### config.mk
export PLATFORM = asap7
export DESIGN_NAME = vga_sync_gen
export DESIGN_NICKNAME = d
export VERILOG_FILES = /design/src/rtl/vga_sync_gen.sv
export SDC_FILE = /design/constraint.sdc
export NUM_CORES = 1
export LEC_CHECK = 0
export BUFFER_PORTS_ARGS = -buffer_cell BUFx2_ASAP7_75t_R
export CELL_PAD_IN_SITES_DETAIL_PLACEMENT = 0
export CELL_PAD_IN_SITES_GLOBAL_PLACEMENT = 1
export CORE_ASPECT_RATIO = 1.4
export CORE_UTILIZATION = 35
export CORNER = BC
export DETAILED_ROUTE_END_ITERATION = 8
export PLACE_DENSITY_LB_ADDON = 0.1
export SLEW_MARGIN = 25
export SYNTH_ARGS = -nofsm -noshare
export SYNTH_HDL_FRONTEND = slang
export SYNTH_SLANG_ARGS = --single-unit
### constraint.sdc
# times in ps, capacitances in fF
create_clock -name clk -period 310 [get_ports clk]
set_clock_uncertainty 20 [all_clocks]
set_input_delay 31 -clock clk [delete_from_list [all_inputs] [get_ports clk]]
set_output_delay 31 -clock clk [all_outputs]
set_load 2 [all_outputs]
### src/rtl/vga_sync_gen.sv
// 640x480@60 VGA timing generator: pixel tick, coordinates, sync pins and a frame strobe.
// Optional VGA_BLINK_EN adds a ~0.5 s blink output derived from a 30-frame counter.
module vga_sync_gen #(
  parameter int unsigned H_DISPLAY = 640,
  parameter int unsigned H_FRONT   = 16,
  parameter int unsigned H_SYNC    = 96,
  parameter int unsigned H_BACK    = 48,
  parameter int unsigned V_DISPLAY = 480,
  parameter int unsigned V_FRONT   = 10,
  parameter int unsigned V_SYNC    = 2,
  parameter int unsigned V_BACK    = 33,
  parameter int unsigned TICK_DIV  = 4
) (
  input  logic       clk,
  input  logic       reset,
  output logic       p_tick,
  output logic [9:0] pix_x,
  output logic [9:0] pix_y,
  output logic       video_on,
  output logic       hsync,
  output logic       vsync,
`ifdef VGA_BLINK_EN
  output logic       blink,
`endif
  output logic       frame_start
);

  localparam int unsigned CNT_W    = 10;
  localparam int unsigned H_TOTAL  = H_DISPLAY + H_FRONT + H_SYNC + H_BACK;
  localparam int unsigned V_TOTAL  = V_DISPLAY + V_FRONT + V_SYNC + V_BACK;
  localparam int unsigned HS_START = H_DISPLAY + H_FRONT;
  localparam int unsigned HS_END   = HS_START + H_SYNC - 1;
  localparam int unsigned VS_START = V_DISPLAY + V_FRONT;
  localparam int unsigned VS_END   = VS_START + V_SYNC - 1;
  localparam int unsigned DIV_W    = (TICK_DIV > 1) ? $clog2(TICK_DIV) : 1;

  logic [DIV_W-1:0] r_div;
  logic [CNT_W-1:0] r_x;
  logic [CNT_W-1:0] r_y;
  logic             r_tick;
  logic             r_video_on;
  logic             r_hsync;
  logic             r_vsync;
  logic             r_frame_start;

  logic             w_tick;
  logic             w_h_end;
  logic             w_v_end;
  logic             w_frame_wrap;
  logic [DIV_W-1:0] w_div_nxt;
  logic [CNT_W-1:0] w_x_nxt;
  logic [CNT_W-1:0] w_y_nxt;

  assign w_tick       = (r_div == DIV_W'(TICK_DIV - 1));
  assign w_h_end      = (r_x == CNT_W'(H_TOTAL - 1));
  assign w_v_end      = (r_y == CNT_W'(V_TOTAL - 1));
  assign w_frame_wrap = w_tick & w_h_end & w_v_end;

  // Next divider and coordinate values; decodes are taken from these so they align with the counters.
  always_comb begin
    w_div_nxt = r_div + DIV_W'(1);
    w_x_nxt   = r_x;
    w_y_nxt   = r_y;
    if (w_tick) begin
      w_div_nxt = '0;
      if (w_h_end) begin
        w_x_nxt = '0;
        w_y_nxt = w_v_end ? '0 : r_y + CNT_W'(1);
      end else begin
        w_x_nxt = r_x + CNT_W'(1);
      end
    end
  end

  always_ff @(posedge clk or negedge reset) begin
    if (!reset) begin
      r_div         <= '0;
      r_x           <= '0;
      r_y           <= '0;
      r_tick        <= 1'b0;
      r_video_on    <= 1'b1;
      r_hsync       <= 1'b1;
      r_vsync       <= 1'b1;
      r_frame_start <= 1'b0;
    end else begin
      r_div         <= w_div_nxt;
      r_x           <= w_x_nxt;
      r_y           <= w_y_nxt;
      r_tick        <= w_tick;
      r_video_on    <= (w_x_nxt < CNT_W'(H_DISPLAY)) && (w_y_nxt < CNT_W'(V_DISPLAY));
      r_hsync       <= !((w_x_nxt >= CNT_W'(HS_START)) && (w_x_nxt <= CNT_W'(HS_END)));
      r_vsync       <= !((w_y_nxt >= CNT_W'(VS_START)) && (w_y_nxt <= CNT_W'(VS_END)));
      r_frame_start <= w_frame_wrap;
    end
  end

`ifdef VGA_BLINK_EN
  localparam int unsigned FCNT_W    = 5;
  localparam int unsigned BLINK_FRM = 30;

  logic [FCNT_W-1:0] r_fcnt;
  logic              r_blink;

  // Blink half period is BLINK_FRM frames.
  always_ff @(posedge clk or negedge reset) begin
    if (!reset) begin
      r_fcnt  <= '0;
      r_blink <= 1'b0;
    end else if (w_frame_wrap) begin
      if (r_fcnt == FCNT_W'(BLINK_FRM - 1)) begin
        r_fcnt  <= '0;
        r_blink <= ~r_blink;
      end else begin
        r_fcnt <= r_fcnt + FCNT_W'(1);
      end
    end
  end

  assign blink = r_blink;
`endif

  assign p_tick      = r_tick;
  assign pix_x       = r_x;
  assign pix_y       = r_y;
  assign video_on    = r_video_on;
  assign hsync       = r_hsync;
  assign vsync       = r_vsync;
  assign frame_start = r_frame_start;

endmodule

### asap7_excerpts/config.mk
# From asap7/config.mk (excerpt)
# The design's config.mk overrides what is set with ?=.
export DONT_USE_CELLS          = *x1p*_ASAP7* *xp*_ASAP7*
export DONT_USE_CELLS          += SDF* ICG*
export PLACE_DENSITY ?= 0.60
export MIN_ROUTING_LAYER       ?= M2
export MIN_CLK_ROUTING_LAYER   ?= M4
export MAX_ROUTING_LAYER       ?= M7
### asap7_excerpts/tech.lef
# From asap7/lef/asap7_tech_1x_201209.lef (excerpt)
LAYER M2
  TYPE ROUTING ;
  DIRECTION HORIZONTAL ;
  WIDTH 0.018 ;
  PITCH 0.045 0.036 ;
END M2
LAYER M3
  TYPE ROUTING ;
  DIRECTION VERTICAL ;
  PITCH 0.036 ;
  WIDTH 0.018 ;
END M3
LAYER M4
  TYPE ROUTING ;
  DIRECTION HORIZONTAL ;
  PITCH 0.048 ;
  WIDTH 0.024 ;
END M4
LAYER M5
  TYPE ROUTING ;
  DIRECTION VERTICAL ;
  PITCH 0.048 ;
  WIDTH 0.024 ;
END M5
LAYER M6
  TYPE ROUTING ;
  DIRECTION HORIZONTAL ;
  PITCH 0.064 ;
  WIDTH 0.032 ;
END M6
LAYER M7
  TYPE ROUTING ;
  DIRECTION VERTICAL ;
  PITCH 0.064 ;
  WIDTH 0.032 ;
  TYPE ROUTING ;
  DIRECTION VERTICAL ;
END M7
# From asap7/lef/asap7sc7p5t_28_R_1x_220121a.lef (excerpt)
SITE asap7sc7p5t
  CLASS CORE ;
  SIZE 0.054 BY 0.270 ;
END asap7sc7p5t
### asap7_excerpts/setRC.tcl
# From asap7/setRC.tcl (excerpt)
# kohm/um and fF/um, for estimates until the routed wires are extracted.
set_layer_rc -layer M2 -resistance 4.62311E-02 -capacitance 1.84542E-01
set_layer_rc -layer M3 -resistance 3.63251E-02 -capacitance 1.53955E-01
set_layer_rc -layer M4 -resistance 2.03083E-02 -capacitance 1.89434E-01
set_layer_rc -layer M5 -resistance 1.93005E-02 -capacitance 1.71593E-01
set_layer_rc -layer M6 -resistance 1.18619E-02 -capacitance 1.76146E-01
set_layer_rc -layer M7 -resistance 1.25311E-02 -capacitance 1.47030E-01
set_wire_rc -signal -resistance 3.23151E-02 -capacitance 1.73323E-01
set_wire_rc -clock -resistance 5.13971E-02 -capacitance 1.44549E-01
### asap7_excerpts/cells.lib
/* An excerpt, not the whole library; the values are those that the flow read. It holds, for a
   selection of cell families, the type with the most total area after synthesis (run 1). It also
   covers part of the worst setup path after layout (run 1). Some of that path's arcs have their
   delay table, with only the index points near the path's slews and loads. Of an arc's conditions,
   only those that set its delay on the path are kept. The other tables are samples, cut to their
   first index points. All files have the units and conditions of the first. Everything else is left
   out. */
/* asap7/lib/NLDM/asap7sc7p5t_INVBUF_RVT_FF_nldm_220122.lib.gz */
library (asap7sc7p5t_INVBUF_RVT_FF_nldm_211120) {
  delay_model : table_lookup;
  capacitive_load_unit (1,ff);
  leakage_power_unit : "1pW";
  time_unit : "1ps";
  voltage_unit : "1V";
  nom_temperature : 0;
  nom_voltage : 0.77;
  operating_conditions (PVT_0P77V_0C) {
    process : 1;
    temperature : 0;
    voltage : 0.77;
  }
  cell (INVx1_ASAP7_75t_R) {
    area : 0.04374;
    leakage_power () {
      value : 32.6162;
    }
    pin (Y) {
      direction : output;
      function : "!A";
    }
    pin (A) {
      direction : input;
      capacitance : 0.683716;
    }
  }
}
/* asap7/lib/NLDM/asap7sc7p5t_SIMPLE_RVT_FF_nldm_211120.lib.gz */
library (asap7sc7p5t_SIMPLE_RVT_FF_nldm_250407) {
  lu_table_template (delay_template_7x7) {
    variable_1 : input_net_transition;
    variable_2 : total_output_net_capacitance;
  }
  power_lut_template (power_template_7x7) {
    variable_1 : input_transition_time;
    variable_2 : total_output_net_capacitance;
  }
  cell (OR2x2_ASAP7_75t_R) {
    area : 0.08748;
    pin (Y) {
      direction : output;
      function : "(A) + (B)";
      timing () {
        related_pin : "B";
        timing_sense : positive_unate;
        timing_type : combinational;
        cell_fall (delay_template_7x7) {
          index_1 ("20, 40");
          index_2 ("5.76, 11.52, 23.04");
          values ( \
            "27.2918, 34.5244, 48.1613", \
            "32.067, 39.4018, 53.0628" \
          );
        }
      }
    }
    pin (A) {
      direction : input;
      capacitance : 0.574119;
    }
    pin (B) {
      direction : input;
      capacitance : 0.572042;
    }
  }
  cell (OR4x2_ASAP7_75t_R) {
    area : 0.11664;
    pin (Y) {
      direction : output;
      function : "(A) + (B) + (C) + (D)";
      timing () {
        related_pin : "C";
        timing_sense : positive_unate;
        timing_type : combinational;
        cell_fall (delay_template_7x7) {
          index_1 ("10, 20, 40");
          index_2 ("1.44, 2.88, 5.76");
          values ( \
            "32.0426, 35.3186, 40.5636", \
            "33.772, 37.0467, 42.2917", \
            "37.1491, 40.4303, 45.6838" \
          );
        }
      }
    }
    pin (A) {
      direction : input;
      capacitance : 0.656953;
    }
    pin (B) {
      direction : input;
      capacitance : 0.61397;
    }
    pin (C) {
      direction : input;
      capacitance : 0.611683;
    }
    pin (D) {
      direction : input;
      capacitance : 0.629715;
    }
  }
  cell (OR5x1_ASAP7_75t_R) {
    area : 0.11664;
    pin (Y) {
      direction : output;
      function : "(A) + (B) + (C) + (D) + (E)";
      timing () {
        related_pin : "B";
        timing_sense : positive_unate;
        timing_type : combinational;
        cell_fall (delay_template_7x7) {
          index_1 ("20, 40, 80");
          index_2 ("1.44, 2.88");
          values ( \
            "33.8186, 38.9584", \
            "37.9151, 43.0967", \
            "44.2135, 49.5397" \
          );
        }
      }
      timing () {
        related_pin : "D";
        timing_sense : positive_unate;
        timing_type : combinational;
        cell_fall (delay_template_7x7) {
          index_1 ("10, 20");
          index_2 ("1.44, 2.88");
          values ( \
            "35.1254, 40.2692", \
            "36.7786, 41.9195" \
          );
        }
      }
    }
    pin (A) {
      direction : input;
      capacitance : 0.56734;
    }
    pin (B) {
      direction : input;
      capacitance : 0.522478;
    }
    pin (C) {
      direction : input;
      capacitance : 0.520474;
    }
    pin (D) {
      direction : input;
      capacitance : 0.52088;
    }
    pin (E) {
      direction : input;
      capacitance : 0.561649;
    }
  }
  cell (OR5x2_ASAP7_75t_R) {
    area : 0.13122;
    pin (Y) {
      direction : output;
      function : "(A) + (B) + (C) + (D) + (E)";
      timing () {
        related_pin : "C";
        timing_sense : positive_unate;
        timing_type : combinational;
        cell_fall (delay_template_7x7) {
          index_1 ("20, 40");
          index_2 ("2.88, 5.76, 11.52");
          values ( \
            "43.3078, 49.0328, 58.2535", \
            "46.8113, 52.5335, 61.7805" \
          );
        }
      }
    }
    pin (A) {
      direction : input;
      capacitance : 0.567263;
    }
    pin (B) {
      direction : input;
      capacitance : 0.522543;
    }
    pin (C) {
      direction : input;
      capacitance : 0.520554;
    }
    pin (D) {
      direction : input;
      capacitance : 0.52043;
    }
    pin (E) {
      direction : input;
      capacitance : 0.562403;
    }
  }
  cell (XNOR2x1_ASAP7_75t_R) {
    area : 0.17496;
    pin (Y) {
      direction : output;
      function : "(A * B) + (!A * !B)";
      timing () {
        related_pin : "B";
        timing_sense : positive_unate;
        timing_type : combinational;
        when : "A";
        cell_fall (delay_template_7x7) {
          index_1 ("10, 20");
          index_2 ("1.44, 2.88");
          values ( \
            "16.2106, 19.374", \
            "19.1772, 22.3421" \
          );
        }
      }
    }
    pin (A) {
      direction : input;
      capacitance : 1.68122;
    }
    pin (B) {
      direction : input;
      capacitance : 1.69924;
    }
  }
  cell (XNOR2x2_ASAP7_75t_R) {
    area : 0.16038;
    cell_leakage_power : 154.365;
    leakage_power () {
      value : 154.365;
    }
    pin (Y) {
      direction : output;
      function : "(A * B) + (!A * !B)";
      internal_power () {
        related_pin : "B";
        rise_power (power_template_7x7) {
          index_1 ("5, 10");
          index_2 ("1.44, 2.88");
          values ( \
            "1.28126, 1.30148", \
            "1.26902, 1.28803" \
          );
        }
      }
    }
    pin (A) {
      direction : input;
      capacitance : 1.08224;
    }
    pin (B) {
      direction : input;
      capacitance : 1.01434;
    }
  }
}
/* asap7/lib/NLDM/asap7sc7p5t_SEQ_RVT_FF_nldm_220123.lib */
library (asap7sc7p5t_SEQ_RVT_FF_nldm_220123) {
  lu_table_template (delay_template_7x7) {
    variable_1 : input_net_transition;
    variable_2 : total_output_net_capacitance;
  }
  power_lut_template (passive_power_template_7x1) {
    variable_1 : input_transition_time;
  }
  cell (DFFASRHQNx1_ASAP7_75t_R) {
    area : 0.37908;
    leakage_power () {
      value : 190.671;
    }
    pin (QN) {
      direction : output;
      function : "IQN";
      timing () {
        related_pin : "CLK";
        timing_sense : non_unate;
        timing_type : rising_edge;
        cell_fall (delay_template_7x7) {
          index_1 ("20, 40");
          index_2 ("2.88, 5.76");
          values ( \
            "51.0991, 60.73", \
            "55.2367, 64.8754" \
          );
        }
      }
    }
    pin (CLK) {
      direction : input;
      capacitance : 0.503152;
      internal_power () {
        when : "(!D * !RESETN * !SETN * !QN)";
        rise_power (passive_power_template_7x1) {
          index_1 ("5, 10");
          values ( \
            "0.3345, 0.32966" \
          );
        }
      }
    }
    pin (D) {
      direction : input;
      capacitance : 0.623429;
    }
    pin (RESETN) {
      direction : input;
      capacitance : 0.802909;
    }
    pin (SETN) {
      direction : input;
      capacitance : 1.16446;
    }
    ff (IQN,IQNN) {
      clear : "!SETN";
      clocked_on : "CLK";
      next_state : "!D";
      preset : "!RESETN";
    }
  }
}
# Word level (Yosys, flattened, before mapping)
# Index checks and enable logic that the tools add are counted.
[classes]
add_sub_neg = 3
order_cmp = 6
n_eq_ne = 3
n_mux = 6
n_bitwise = 2
reduce_logical = 5
[ops]
columns = ["cell", "n"]
rows = [
  ["10-bit two-way mux", 5],
  ["10-bit by 1-bit adder with 10-bit output, second input constant", 2],
  ["10-bit equality test, second input constant", 2],
  ["10-bit greater-or-equal comparator, second input constant", 1],
  ["10-bit by 9-bit greater-or-equal comparator with 1-bit output, second input constant", 1],
  ["10-bit <= comparator, second input constant", 1],
  ["10-bit by 9-bit <= comparator with 1-bit output, second input constant", 1],
  ["10-bit < comparator, second input constant", 1],
  ["10-bit by 9-bit < comparator with 1-bit output, second input constant", 1],
  ["1-bit logical AND", 3],
  ["2-bit by 1-bit adder with 2-bit output, second input constant", 1],
  ["1-bit AND", 2],
  ["2-bit equality test, second input constant", 1],
  ["1-bit zero test", 2],
  ["2-bit two-way mux", 1],
]
[word_totals]
regBits = 27
out_inout_bits = 25

# Logic depth before layout (Yosys ltp)
# Gate-level depths: netlist (run 1).
[logic_depth]
ltp_word = 7
ltp_mapped = 8

# Least setup slack after synthesis (run 1)
# No wires, ideal clock.
[synth_timing]
path_type = "reg2reg"
start = "register r_div[0]"
end = "register r_vsync (netlist: vsync)"
setup_ps = 6.1
t_arrival_ps = 250.7
t_required_ps = 283.9
path_slack_ps = 33.2
stages_incl_launch_ff = 8
path_buffers = 1
synth_period_minus_slack_ps = 276.8
cell_sequence = "DFFASRHQNx1 OR5x2 OR2x2 BUFx6f OR5x1 XNOR2x1 OR5x1 OR4x2"
[synth_between]
elab_chain_cells = 5
word_cells_on_any_way = 6
classes_between = "order compare: 2; eq/ne: 1; mux: 1; reduce/logical: 2"
[synth_lines]
columns = ["item", "line_no", "rtl"]
rows = [
  ["from (decl)", "37", "logic [DIV_W-1:0] r_div;"],
  ["from (signal assigned)", "86", "r_div <= w_div_nxt;"],
  ["2-bit equality test *", "54", "assign w_tick = (r_div == DIV_W'(TICK_DIV - 1));"],
  ["10-bit two-way mux *", "64", "if (w_tick) begin"],
  ["10-bit by 9-bit greater-or-equal comparator with 1-bit output or 10-bit by 9-bit <= comparator with 1-bit output (tied branches)", "92", "r_vsync <= !((w_y_nxt >= CNT_W'(VS_START)) && (w_y_nxt <= CNT_W'(VS_END)));"],
  ["1-bit logical AND *", "92", ""],
  ["1-bit zero test *", "92", ""],
  ["to (signal assigned)", "92", ""],
  ["to (decl)", "43", "logic r_vsync;"],
]
# Mark *: on every way between the ends. The rest lies on a longest branch, timed or not.

# Final worst setup path (run 1)
[layout_timing]
start = "register r_x[0] (netlist: pix_x[0])"
end = "register r_vsync (netlist: vsync)"
[layout_between]
elab_chain_cells = 6
word_cells_on_any_way = 7
classes_between = "order compare: 2; eq/ne: 1; mux: 2; reduce/logical: 2"
[layout_lines]
columns = ["item", "line_no", "rtl"]
rows = [
  ["from (decl)", "38", "logic [CNT_W-1:0] r_x;"],
  ["from (signal assigned)", "87", "r_x <= w_x_nxt;"],
  ["10-bit equality test *", "55", "assign w_h_end = (r_x == CNT_W'(H_TOTAL - 1));"],
  ["10-bit two-way mux *", "66", "if (w_h_end) begin"],
  ["10-bit two-way mux *", "64", ""],
  ["10-bit by 9-bit greater-or-equal comparator with 1-bit output or 10-bit by 9-bit <= comparator with 1-bit output (tied branches)", "92", ""],
  ["1-bit logical AND *", "92", ""],
  ["1-bit zero test *", "92", ""],
]
# Marks and branches as above.

# Cells and area after synthesis (run 1), for the excerpt's cell types
[synth_cells_by_type]
columns = ["cell_type", "n", "area_um2"]
rows = [
  ["DFFASRHQNx1", 27, 10.235],
  ["XNOR2x2", 13, 2.085],
  ["INVx1", 32, 1.400],
  ["OR5x1", 3, 0.350],
  ["XNOR2x1", 2, 0.350],
  ["OR2x2", 3, 0.262],
  ["OR5x2", 1, 0.131],
  ["OR4x2", 1, 0.117],
  ["other types (21)", 53, 5.453],
  ["all cells", 135, 20.383],
]

# Cell delays on the worst setup path of the routed design (run 1)
# Extracted parasitics: loads include the wires, and delays are computed at the effective capacitance, not at the whole load.
[layout_launch]
path_type = "reg2reg"
launch_clk_at_ps = 37.2
[layout_arcs]
columns = ["cell_type", "pins", "edge_in_out", "input_wire_delay_ps", "input_slew_ps", "fanout", "output_load_fF", "arc_delay_ps"]
rows = [
  ["DFFASRHQNx1", "CLK->QN", "rise->fall", 0.0, 32.9, 4, 3.54, 55.7],
  ["OR5x2", "C->Y", "fall->fall", 0.2, 31.1, 5, 4.34, 48.0],
  ["OR2x2", "B->Y", "fall->fall", 0.4, 22.8, 9, 7.55, 30.0],
  ["OR5x1", "B->Y", "fall->fall", 0.5, 24.2, 1, 1.72, 35.7],
  ["XNOR2x1", "B->Y", "fall->fall", 0.1, 17.4, 3, 2.37, 20.4],
  ["OR5x1", "D->Y", "fall->fall", 0.1, 16.5, 2, 1.44, 36.2],
  ["OR4x2", "C->Y", "fall->fall", 0.1, 15.6, 1, 0.71, 31.3],
]
[layout_path_end]
t_arrival_ps = 295.9
t_required_ps = 325.7
path_slack_ps = 29.8

==> impl_metrics.json, run 1 <==
{
  "netlist_instances": 135,
  "boundaryPins": 27,
  "cp_common_cell": "OR5x1",
  "core_area_um2": 56.8,
  "hold_path.class": "input pin to asynchronous set/reset pin",
  "antenna_cells": 0,
  "max_cap_viol_count": 0,
  "yosysWarningCount": 1,
  "vias": 1332,
  "clock_path_buffers": 2,
  "cts-root-buf": "BUFx2",
  "grt_pass1_wl_um": 616,
  "wl_per_cell_um": 1.45,
  "min_period_over_period_pct": 90.4,
  "cts.sinks": 27,
  "crit_path_cell_trace": "OR5x2, OR2x2, OR5x1, XNOR2x1, OR5x1, OR4x2",
  "dr.pass1.iters": 2,
  "worstMarginPinSlew_ps": 86.4,
  "final_antenna_net_count": 0,
  "outcome": "complete, no violations",
  "vdd_drop_max_mv": 1.77,
  "crit_arrival_ps": 296,
  "die_area_um2": 93.2,
  "via_per_inst": 5.08,
  "start_util_pct": 35.9,
  "cts_resized": 0,
  "critical_path_class": "register to register",
  "drv_slew": 0,
  "drt-total-wl_um": 381,
  "synth.distinct_cells": 29,
  "crit_buf_inv": 0,
  "fmax_ghz": 3.57,
  "syn_avg_cell_area_um2": 0.151,
  "numCtsBuffers": 3,
  "clk_pin_slew_ps": 33,
  "cp_top_family": "simple AND/OR/NAND/NOR gates",
  "finalHoldViolCount": 0,
  "slowest_delay_ps": 56,
  "die_h_um": 11.0,
  "grt_pass1_vias": 1341,
  "leakagePower_nw": 13.2,
  "syn_area_um2": 20.4,
  "setup_viol": 0,
  "grt_max_degree": 25,
  "areaGrowthSynthToFinish_pct": 28.2,
  "synthTopCellsByArea": "DFFASRHQNx1 50%, XNOR2x2 10%, INVx1 6.9%",
  "finalNetCount": 199,
  "gp_congestion": 0.493,
  "port_buffers": 26,
  "cts_tree": "built",
  "relSlewSlack_pct": 73.0,
  "synth_largest_type_area_fraction_pct": 50.2,
  "cp.depth": 6,
  "ys_ff_latch": 27,
  "clk_latency_ps": 38,
  "synth_top_cell_by_area": "DFFASRHQNx1",
  "htreeDepth": 1,
  "seq_area_frac_synth_pct": 50.2,
  "synth_ff_type": "DFFASRHQNx1",
  "yosysMostFrequentCell": "INVx1",
  "dp.final_hpwl_um": 307,
  "worstPathRequired_ps": 326,
  "synth_common_cells": "32 x INVx1, 27 x DFFASRHQNx1, 13 x XNOR2x2",
  "critPathSlowestCell": "DFFASRHQNx1",
  "min_period_ps": 280,
  "rsz0062_at_grt": "false",
  "cp_max_fo": 9,
  "end_kind": "register",
  "start_kind": "register",
  "fin_setup_tns_ps": 0,
  "power_density_mw_per_mm2": 6200,
  "die_w_um": 8.45,
  "post_route_cells_drive_above_1_share_pct": 31.6,
  "async_flop_share_pct": 100,
  "grt_use_total_pct": 5.37,
  "drt_iter0_drc": 8,
  "drcViolationCount": 0,
  "grt-ovfl-total": 0,
  "rows": 33,
  "fin_util_pct": 46.0,
  "ff2ff_path_depth": 6
}
-- registers in the layout, summed over array words and instances, names as in the netlist --
register     flops
video_on         1
pix_y           10
pix_x           10
p_tick           1
frame_start      1
r_div            2
hsync            1
vsync            1
-- stage by stage --
step / setup slack, ps / area [um^2] / std cells / power (mW) / hold slack (ps)
finish: 29.8 / 26.1 / 262 / 0.162 / 10.9
CTS: 30.2 / 26.1 / 262 / 0.164 / 10.4
global placement: 33.6 / 25.3 / 253 / 0.0882 / 26.6
floorplan: 33.2 / 21.5 / 161 / 0.0853 / -14.8
global route: 23.9 / 26.1 / 262 / 0.169 / 10.6
detailed placement: 32.0 / 25.3 / 253 / 0.0882 / 26.6
-- final timing paths --
path / to / slack (ps) / startpoint
hold reg to reg: r_div[0]$_DFF_PN0_ / 27 / r_div[0]$_DFF_PN0_
setup reg to reg: vsync$_DFF_PN1_ / 30 / pix_x[0]$_DFF_PN0_
min in group clk: r_div[0]$_DFF_PN0_ / 27 / r_div[0]$_DFF_PN0_
max in group asynchronous: pix_y[9]$_DFF_PN0_ / 221 / reset
setup / recovery: vsync$_DFF_PN1_ / 30 / pix_x[0]$_DFF_PN0_
hold / removal: hsync$_DFF_PN1_ / 11 / reset
-- report_power, final --
| part | internal (mW) | total, mW | switching, mW |
|---|---|---|---|
| clock | 0.0353 | 0.0749 | 0.0396 |
| combinational | 0.00129 | 0.00731 | 0.00600 |
| sequential | 0.0798 | 0.0798 | 0 |
| total | 0.116 | 0.162 | 0.0456 |
-- worst reg2reg max path, delay by kind of cell, from the launching register on --
| kind | cells | stage delay, ps |
|---|---|---|
| xor+xnor | 1 | 20 |
| flops | 1 | 56 |
| simple gates | 5 | 182 |
-- placed cells by master (no fill, tap or decap) --
cell type and instances:
NOR2x1 7, AO21x1 3, OR3x4 2, AO221x1 1, AND4x1 2, BUFx12 1, DFFASRHQNx1 27, OAI21x1 2
OR5x1 3, OR4x2 1, NAND2x1 3, BUFx2 34, AOI22x1 1, AND2x2 3, NAND3x1 2, XNOR2x2 13
TIEHIx1 27, OR5x2 1, AOI211x1 1, XOR2x2 1, XNOR2x1 2, AND3x1 4, AND5x1 2, AOI21x1 1
OR2x2 3, OR4x1 6, INVx1 32, BUFx3 3, OR3x1 7, OAI22x1 1
-- logic make-up after synthesis --
| group | Yosys count | synth area share (%) |
|---|---|---|
| other | 1 | 0.215 |
| flip-flops | 27 | 50.2 |
| XOR/XNOR | 16 | 12.7 |
| AND/OR/NAND/NOR | 46 | 22.5 |
| buffers and inverters | 35 | 8.30 |
| AO/OA/AOI/OAI | 10 | 6.01 |
-- cell type report --
cell class              count  area, um^2
clock buffers               4       0.452
fillers                   313        30.6
inverters                  32        1.40
multi-input cells          72        8.41
flip-flops and latches     27        10.2
well taps                  66        1.92
tie cells                  27        1.18
repair buffers             34        2.52
-- metal layers --
| metal | global-route usage, % | routed length [um] | part of all wire, % |
|---|---|---|---|
| M2 | 9.90 | 135 | 35 |
| M3 | 12.3 | 208 | 55 |
| M4 | 1.47 | 21 | 5.5 |
| M5 | 2.33 | 16 | 4.2 |
| M6 | 0 | 0 | 0 |
| M7 | 0 | 0 | 0 |
-- what timing repair did --
| item | CTS | global route |
|---|---|---|
| hold buffers | 5 | 0 |
| setup buffers | 0 | 0 |
| hold endpoints to repair | 27 | 0 |
No activity file was read; power rests on OpenSTA's default activity.
==> inputs of run 2 (changes only) <==
--- a/config.mk
+++ b/config.mk
@@ -11,6 +11,7 @@
 export CORE_ASPECT_RATIO = 1.4
 export CORE_UTILIZATION = 35
 export CORNER = BC
+export CTS_BUF_LIST = BUFx4_ASAP7_75t_R BUFx8_ASAP7_75t_R BUFx16f_ASAP7_75t_R
 export DETAILED_ROUTE_END_ITERATION = 8
 export PLACE_DENSITY_LB_ADDON = 0.1
 export SLEW_MARGIN = 25
==> impl_metrics.json, run 2 (same netlist as run 1, synthesis figures left out) <==
{
  "final_cells": 262,
  "rsz0062_at_grt": "false",
  "drt_iter0_drc": 14,
  "dp.final_hpwl_um": 307,
  "rows": 33,
  "critPathSlowestCell": "DFFASRHQNx1",
  "top_layer_used": "M5",
  "finalNetCount": 199,
  "clk_latency_ps": 41,
  "fin_setup_tns_ps": 0,
  "cp.depth": 6,
  "max_cap_viol_count": 0,
  "wl_per_cell_um": 1.45,
  "cts.sinks": 27,
  "dp.cells": 253,
  "min_period_over_period_pct": 90.2,
  "cp_top_family": "simple AND/OR/NAND/NOR gates",
  "reg2reg_setup_slack_ps": 30,
  "cp_common_cell": "OR5x1",
  "final.fill_count": 313,
  "wl_m2_um": 130,
  "stdcell_area_um2": 26.0,
  "fmax_ghz": 3.58,
  "via_per_inst": 5.05,
  "drv_slew": 0,
  "grt_max_degree": 25,
  "start_util_pct": 35.9,
  "finalHoldViolCount": 0,
  "seqCellArea_um2": 10.2,
  "vdd_drop_max_mv": 2.00,
  "antenna_cells": 0,
  "clock_path_buffers": 2,
  "numCtsBuffers": 3,
  "slowest_delay_ps": 54,
  "layout_common_cells": "32 x INVx1, 31 x BUFx2, 27 x DFFASRHQNx1, 27 x TIEHIx1, 13 x XNOR2x2",
  "areaGrowthSynthToFinish_pct": 27.8,
  "drcViolationCount": 0,
  "drt-total-wl_um": 380,
  "htreeDepth": 1,
  "die_area_um2": 93.2,
  "cts_resized": 0,
  "post_route_cells_drive_above_1_share_pct": 31.6,
  "crit_buf_inv": 0,
  "grt_pass1_vias": 1341,
  "cts_tree": "built",
  "multi_input_area_um2": 8.41,
  "relSlewSlack_pct": 74.9,
  "worstPathRequired_ps": 329,
  "fin_util_pct": 45.9,
  "die_h_um": 11.0,
  "hold_path.class": "input pin to asynchronous set/reset pin",
  "route.m3.wl_um": 211,
  "min_period_ps": 280,
  "worstMarginPinSlew_ps": 80.4,
  "grt_use_total_pct": 5.34,
  "wl_m4_um": 25,
  "ff2ff_path_depth": 6,
  "dr.pass1.iters": 2,
  "vias": 1322,
  "power_density_mw_per_mm2": 5830,
  "boundaryPins": 27,
  "cts-root-buf": "BUFx4",
  "final_antenna_net_count": 0,
  "grt-ovfl-total": 0,
  "critical_path_class": "register to register",
  "clk_pin_slew_ps": 21,
  "total_power_uw": 152,
  "gp_congestion": 0.493,
  "port_buffers": 26,
  "layout_commonest_cell": "INVx1",
  "setup_viol": 0,
  "crit_path_cell_trace": "OR5x2, OR2x2, OR5x1, XNOR2x1, OR5x1, OR4x2",
  "leakagePower_nw": 13.1,
  "end_kind": "register",
  "outcome": "complete, no violations",
  "die_w_um": 8.45,
  "grt_pass1_wl_um": 618,
  "core_area_um2": 56.8,
  "detailed_place.area_um2": 25.3,
  "crit_arrival_ps": 299,
  "cp_max_fo": 9,
  "start_kind": "register"
}
## run 2: where the power goes
group,internal (mW),leakage [nW],switching (mW)
clock network,0.0246,0.261,0.0401
logic,0.00129,9.92,0.00598
registers,0.0798,2.88,0
total,0.106,13.1,0.0460
## run 2: area by class of cell
class | instances | share of cell area, %
sequential | 27 | 39.3
multi-input combinational | 72 | 32.3
timing repair buffer | 34 | 9.69
tap | 66 | 7.39
inverter | 32 | 5.38
tie | 27 | 4.54
clock buffer | 3 | 1.18
clock inverter | 1 | 0.224
## run 2: per-stage QoR
step / worst slack, ps / hold slack, ps
after global routing: 25.3 / 9.16
after detailed placement: 32.0 / 26.6
final: 30.4 / 7.98
after floorplan: 33.2 / -14.8
after CTS: 30.7 / 8.20
after global placement: 33.6 / 26.6
## run 2: path summary, 6_finish.rpt
check	end	from
min reg2reg	r_div[0]$_DFF_PN0_	r_div[0]$_DFF_PN0_
max	vsync$_DFF_PN1_	r_div[1]$_DFF_PN0_
min	vsync$_DFF_PN1_	reset
min in group clk	r_div[0]$_DFF_PN0_	r_div[0]$_DFF_PN0_
max reg2reg	vsync$_DFF_PN1_	r_div[1]$_DFF_PN0_
max in group asynchronous	pix_x[9]$_DFF_PN0_	reset
## run 2: repair_timing
item / CTS / global route
endpoints found under the hold margin: 27 / 0
hold buffers: 5 / 0
endpoints found under the setup margin: 0 / 0
setup buffers: 0 / 0
## run 2: worst reg2reg max path: stages, from the launching register on
cell,delay [ps]
DFFASRHQNx1,54
OR5x2,49
OR2x2,30
OR5x1,36
XNOR2x1,20
OR5x1,36
OR4x2,31
## run 2: layer usage
metal,vias to the layer above,GRT usage (%)
M7,-,0
M1,527,-
M3,57,12.4
M4,16,1.47
M6,0,0
M2,722,9.80
M5,0,2.05
==> inputs of run 3 (changes only) <==
--- a/config.mk
+++ b/config.mk
@@ -14,6 +14,7 @@
 export CTS_BUF_LIST = BUFx4_ASAP7_75t_R BUFx8_ASAP7_75t_R BUFx16f_ASAP7_75t_R
 export DETAILED_ROUTE_END_ITERATION = 8
 export PLACE_DENSITY_LB_ADDON = 0.1
+export RECOVER_POWER = 50
 export SLEW_MARGIN = 25
 export SYNTH_ARGS = -nofsm -noshare
 export SYNTH_HDL_FRONTEND = slang
==> impl_metrics.json, run 3 (same netlist as run 1, synthesis figures left out) <==
{
  "switching_share_pct": 30.4,
  "m2_usage_pct": 9.80,
  "pre_cts_ws_ps": 32.0,
  "cts_tree": "built",
  "vdd_drop_max_mv": 2.00,
  "port_buffers": 26,
  "fin_setup_tns_ps": 0,
  "areaGrowthSynthToFinish_pct": 27.7,
  "cp_common_cell": "OR5x1",
  "setup_viol": 0,
  "core_area_um2": 56.8,
  "crit_arrival_ps": 299,
  "seqCellArea_um2": 10.2,
  "pwr-share-comb_pct": 4.8,
  "grt_util_m4_pct": 1.47,
  "layout_common_cells": "32 x INVx1, 32 x BUFx2, 27 x DFFASRHQNx1, 27 x TIEHIx1, 13 x XNOR2x2",
  "relSlewSlack_pct": 74.9,
  "switching_power_uw": 46.0,
  "fmax_ghz": 3.58,
  "drt-total-wl_um": 380,
  "wl_per_cell_um": 1.45,
  "grt_max_degree": 25,
  "clk_pin_slew_ps": 21,
  "die_h_um": 11.0,
  "leakagePower_nw": 13.0,
  "worstPathRequired_ps": 329,
  "die_area_um2": 93.2,
  "htreeDepth": 1,
  "power_density_mw_per_mm2": 5830,
  "slowest_delay_ps": 54,
  "min_period_over_period_pct": 90.2,
  "end_kind": "register",
  "final_antenna_net_count": 0,
  "r2r-end": "vsync$_DFF_PN1_",
  "final.fill_count": 313,
  "critical_path_class": "register to register",
  "drt_iter0_drc": 15,
  "clk_latency_ps": 41,
  "ff2ff_path_depth": 6,
  "clock_path_buffers": 2,
  "grt-ovfl-total": 0,
  "die_w_um": 8.45,
  "vias": 1322,
  "start_util_pct": 35.9,
  "worstMarginPinSlew_ps": 80.4,
  "finalHoldViolCount": 0,
  "drv_slew": 0,
  "post_route_cells_drive_above_1_share_pct": 31.6,
  "post-cts-setup-buffers": 0,
  "power.share.sequential_pct": 52.6,
  "top_usage_layer": "M3",
  "rsz0062_at_grt": "false",
  "clkPwrFrac_pct": 42.6,
  "gp_congestion": 0.493,
  "drcViolationCount": 0,
  "boundaryPins": 27,
  "m3_usage_pct": 12.4,
  "multi_input_area_um2": 8.41,
  "crit_buf_inv": 0,
  "max_cap_viol_count": 0,
  "critPathSlowestCell": "DFFASRHQNx1",
  "numCtsBuffers": 3,
  "dr.pass1.iters": 2,
  "rows": 33,
  "finalNetCount": 199,
  "cp_max_fo": 9,
  "final.setup.worst_slack_ps": 30.4,
  "cts.sinks": 27,
  "crit_path_cell_trace": "OR5x2, OR2x2, OR5x1, XNOR2x1, OR5x1, OR4x2",
  "dp.final_hpwl_um": 307,
  "grt_pass1_vias": 1341,
  "grt_use_total_pct": 5.34,
  "cp_top_family": "simple AND/OR/NAND/NOR gates",
  "rr_startpoint": "r_div[1]$_DFF_PN0_",
  "hold_path.class": "input pin to asynchronous set/reset pin",
  "outcome": "complete, no violations",
  "antenna_cells": 0,
  "via_per_inst": 5.05,
  "grt_pass1_wl_um": 618,
  "start_kind": "register",
  "cts_resized": 0,
  "reg2reg_setup_slack_ps": 30,
  "internal_power_uw": 106,
  "min_period_ps": 280,
  "cts-root-buf": "BUFx4"
}
-- run 3: what timing repair did --
item,in CTS,in global routing
endpoints found under the setup margin,0,0
hold buffers,5,0
endpoints found under the hold margin,27,0
-- run 3: area by class of cell --
| cell class | count | area share, % |
|---|---|---|
| well taps | 66 | 7.39 |
| tie cells | 27 | 4.54 |
| clock inverters | 1 | 0.224 |
| repair buffers | 34 | 9.64 |
| inverters | 32 | 5.38 |
| flip-flops and latches | 27 | 39.3 |
| multi-input cells | 72 | 32.3 |
| clock buffers | 3 | 1.18 |
-- run 3: power by group through the flow --
stage                     sequential (mW)  combinational, mW  clock (mW)
final                              0.0798            0.00728      0.0647
after global placement             0.0824            0.00576           0
after detailed placement           0.0824            0.00577           0
after global routing               0.0797            0.00794      0.0699
after CTS                          0.0798            0.00728      0.0657
after floorplan                    0.0824            0.00291           0
-- run 3: metrics by stage --
step                      hold WS (ps)  cells  util (%)  area, um^2  power [mW]
after floorplan                  -14.8    161         -        21.5      0.0853
after global placement            26.6    253      44.6        25.3      0.0882
after detailed placement          26.6    253      44.6        25.3      0.0882
after CTS                         8.20    262      45.9        26.0       0.153
after global routing              9.16    262      45.8        26.0       0.158
final                             7.98    262      45.8        26.0       0.152
-- run 3: worst max-delay path by stage --
stage / depth (start not counted) / startpoint / to
final: 6 / r_div[1]$_DFF_PN0_ / vsync$_DFF_PN1_
after global routing: 6 / r_div[1]$_DFF_PN0_ / vsync$_DFF_PN1_
after CTS: 6 / r_div[1]$_DFF_PN0_ / vsync$_DFF_PN1_
after detailed placement: 6 / r_div[1]$_DFF_PN0_ / vsync$_DFF_PN1_
after global placement: 6 / r_div[1]$_DFF_PN0_ / vsync$_DFF_PN1_
after floorplan: 7 / r_div[0]$_DFF_PN0_ / vsync$_DFF_PN1_
-- run 3: worst min-delay path, cell delays in order --
cell   delay (ps)
BUFx2          10
BUFx2          11
BUFx2          11
BUFx2          12
BUFx2          16
-- run 3: metal layers --
metal / part of all wire, % / routed length (um) / vias up
M1: - / - / 527
M2: 34 / 130 / 722
M3: 56 / 211 / 57
M4: 6.6 / 25 / 16
M5: 3.7 / 14 / 0
M6: 0 / 0 / 0
M7: 0 / 0 / -
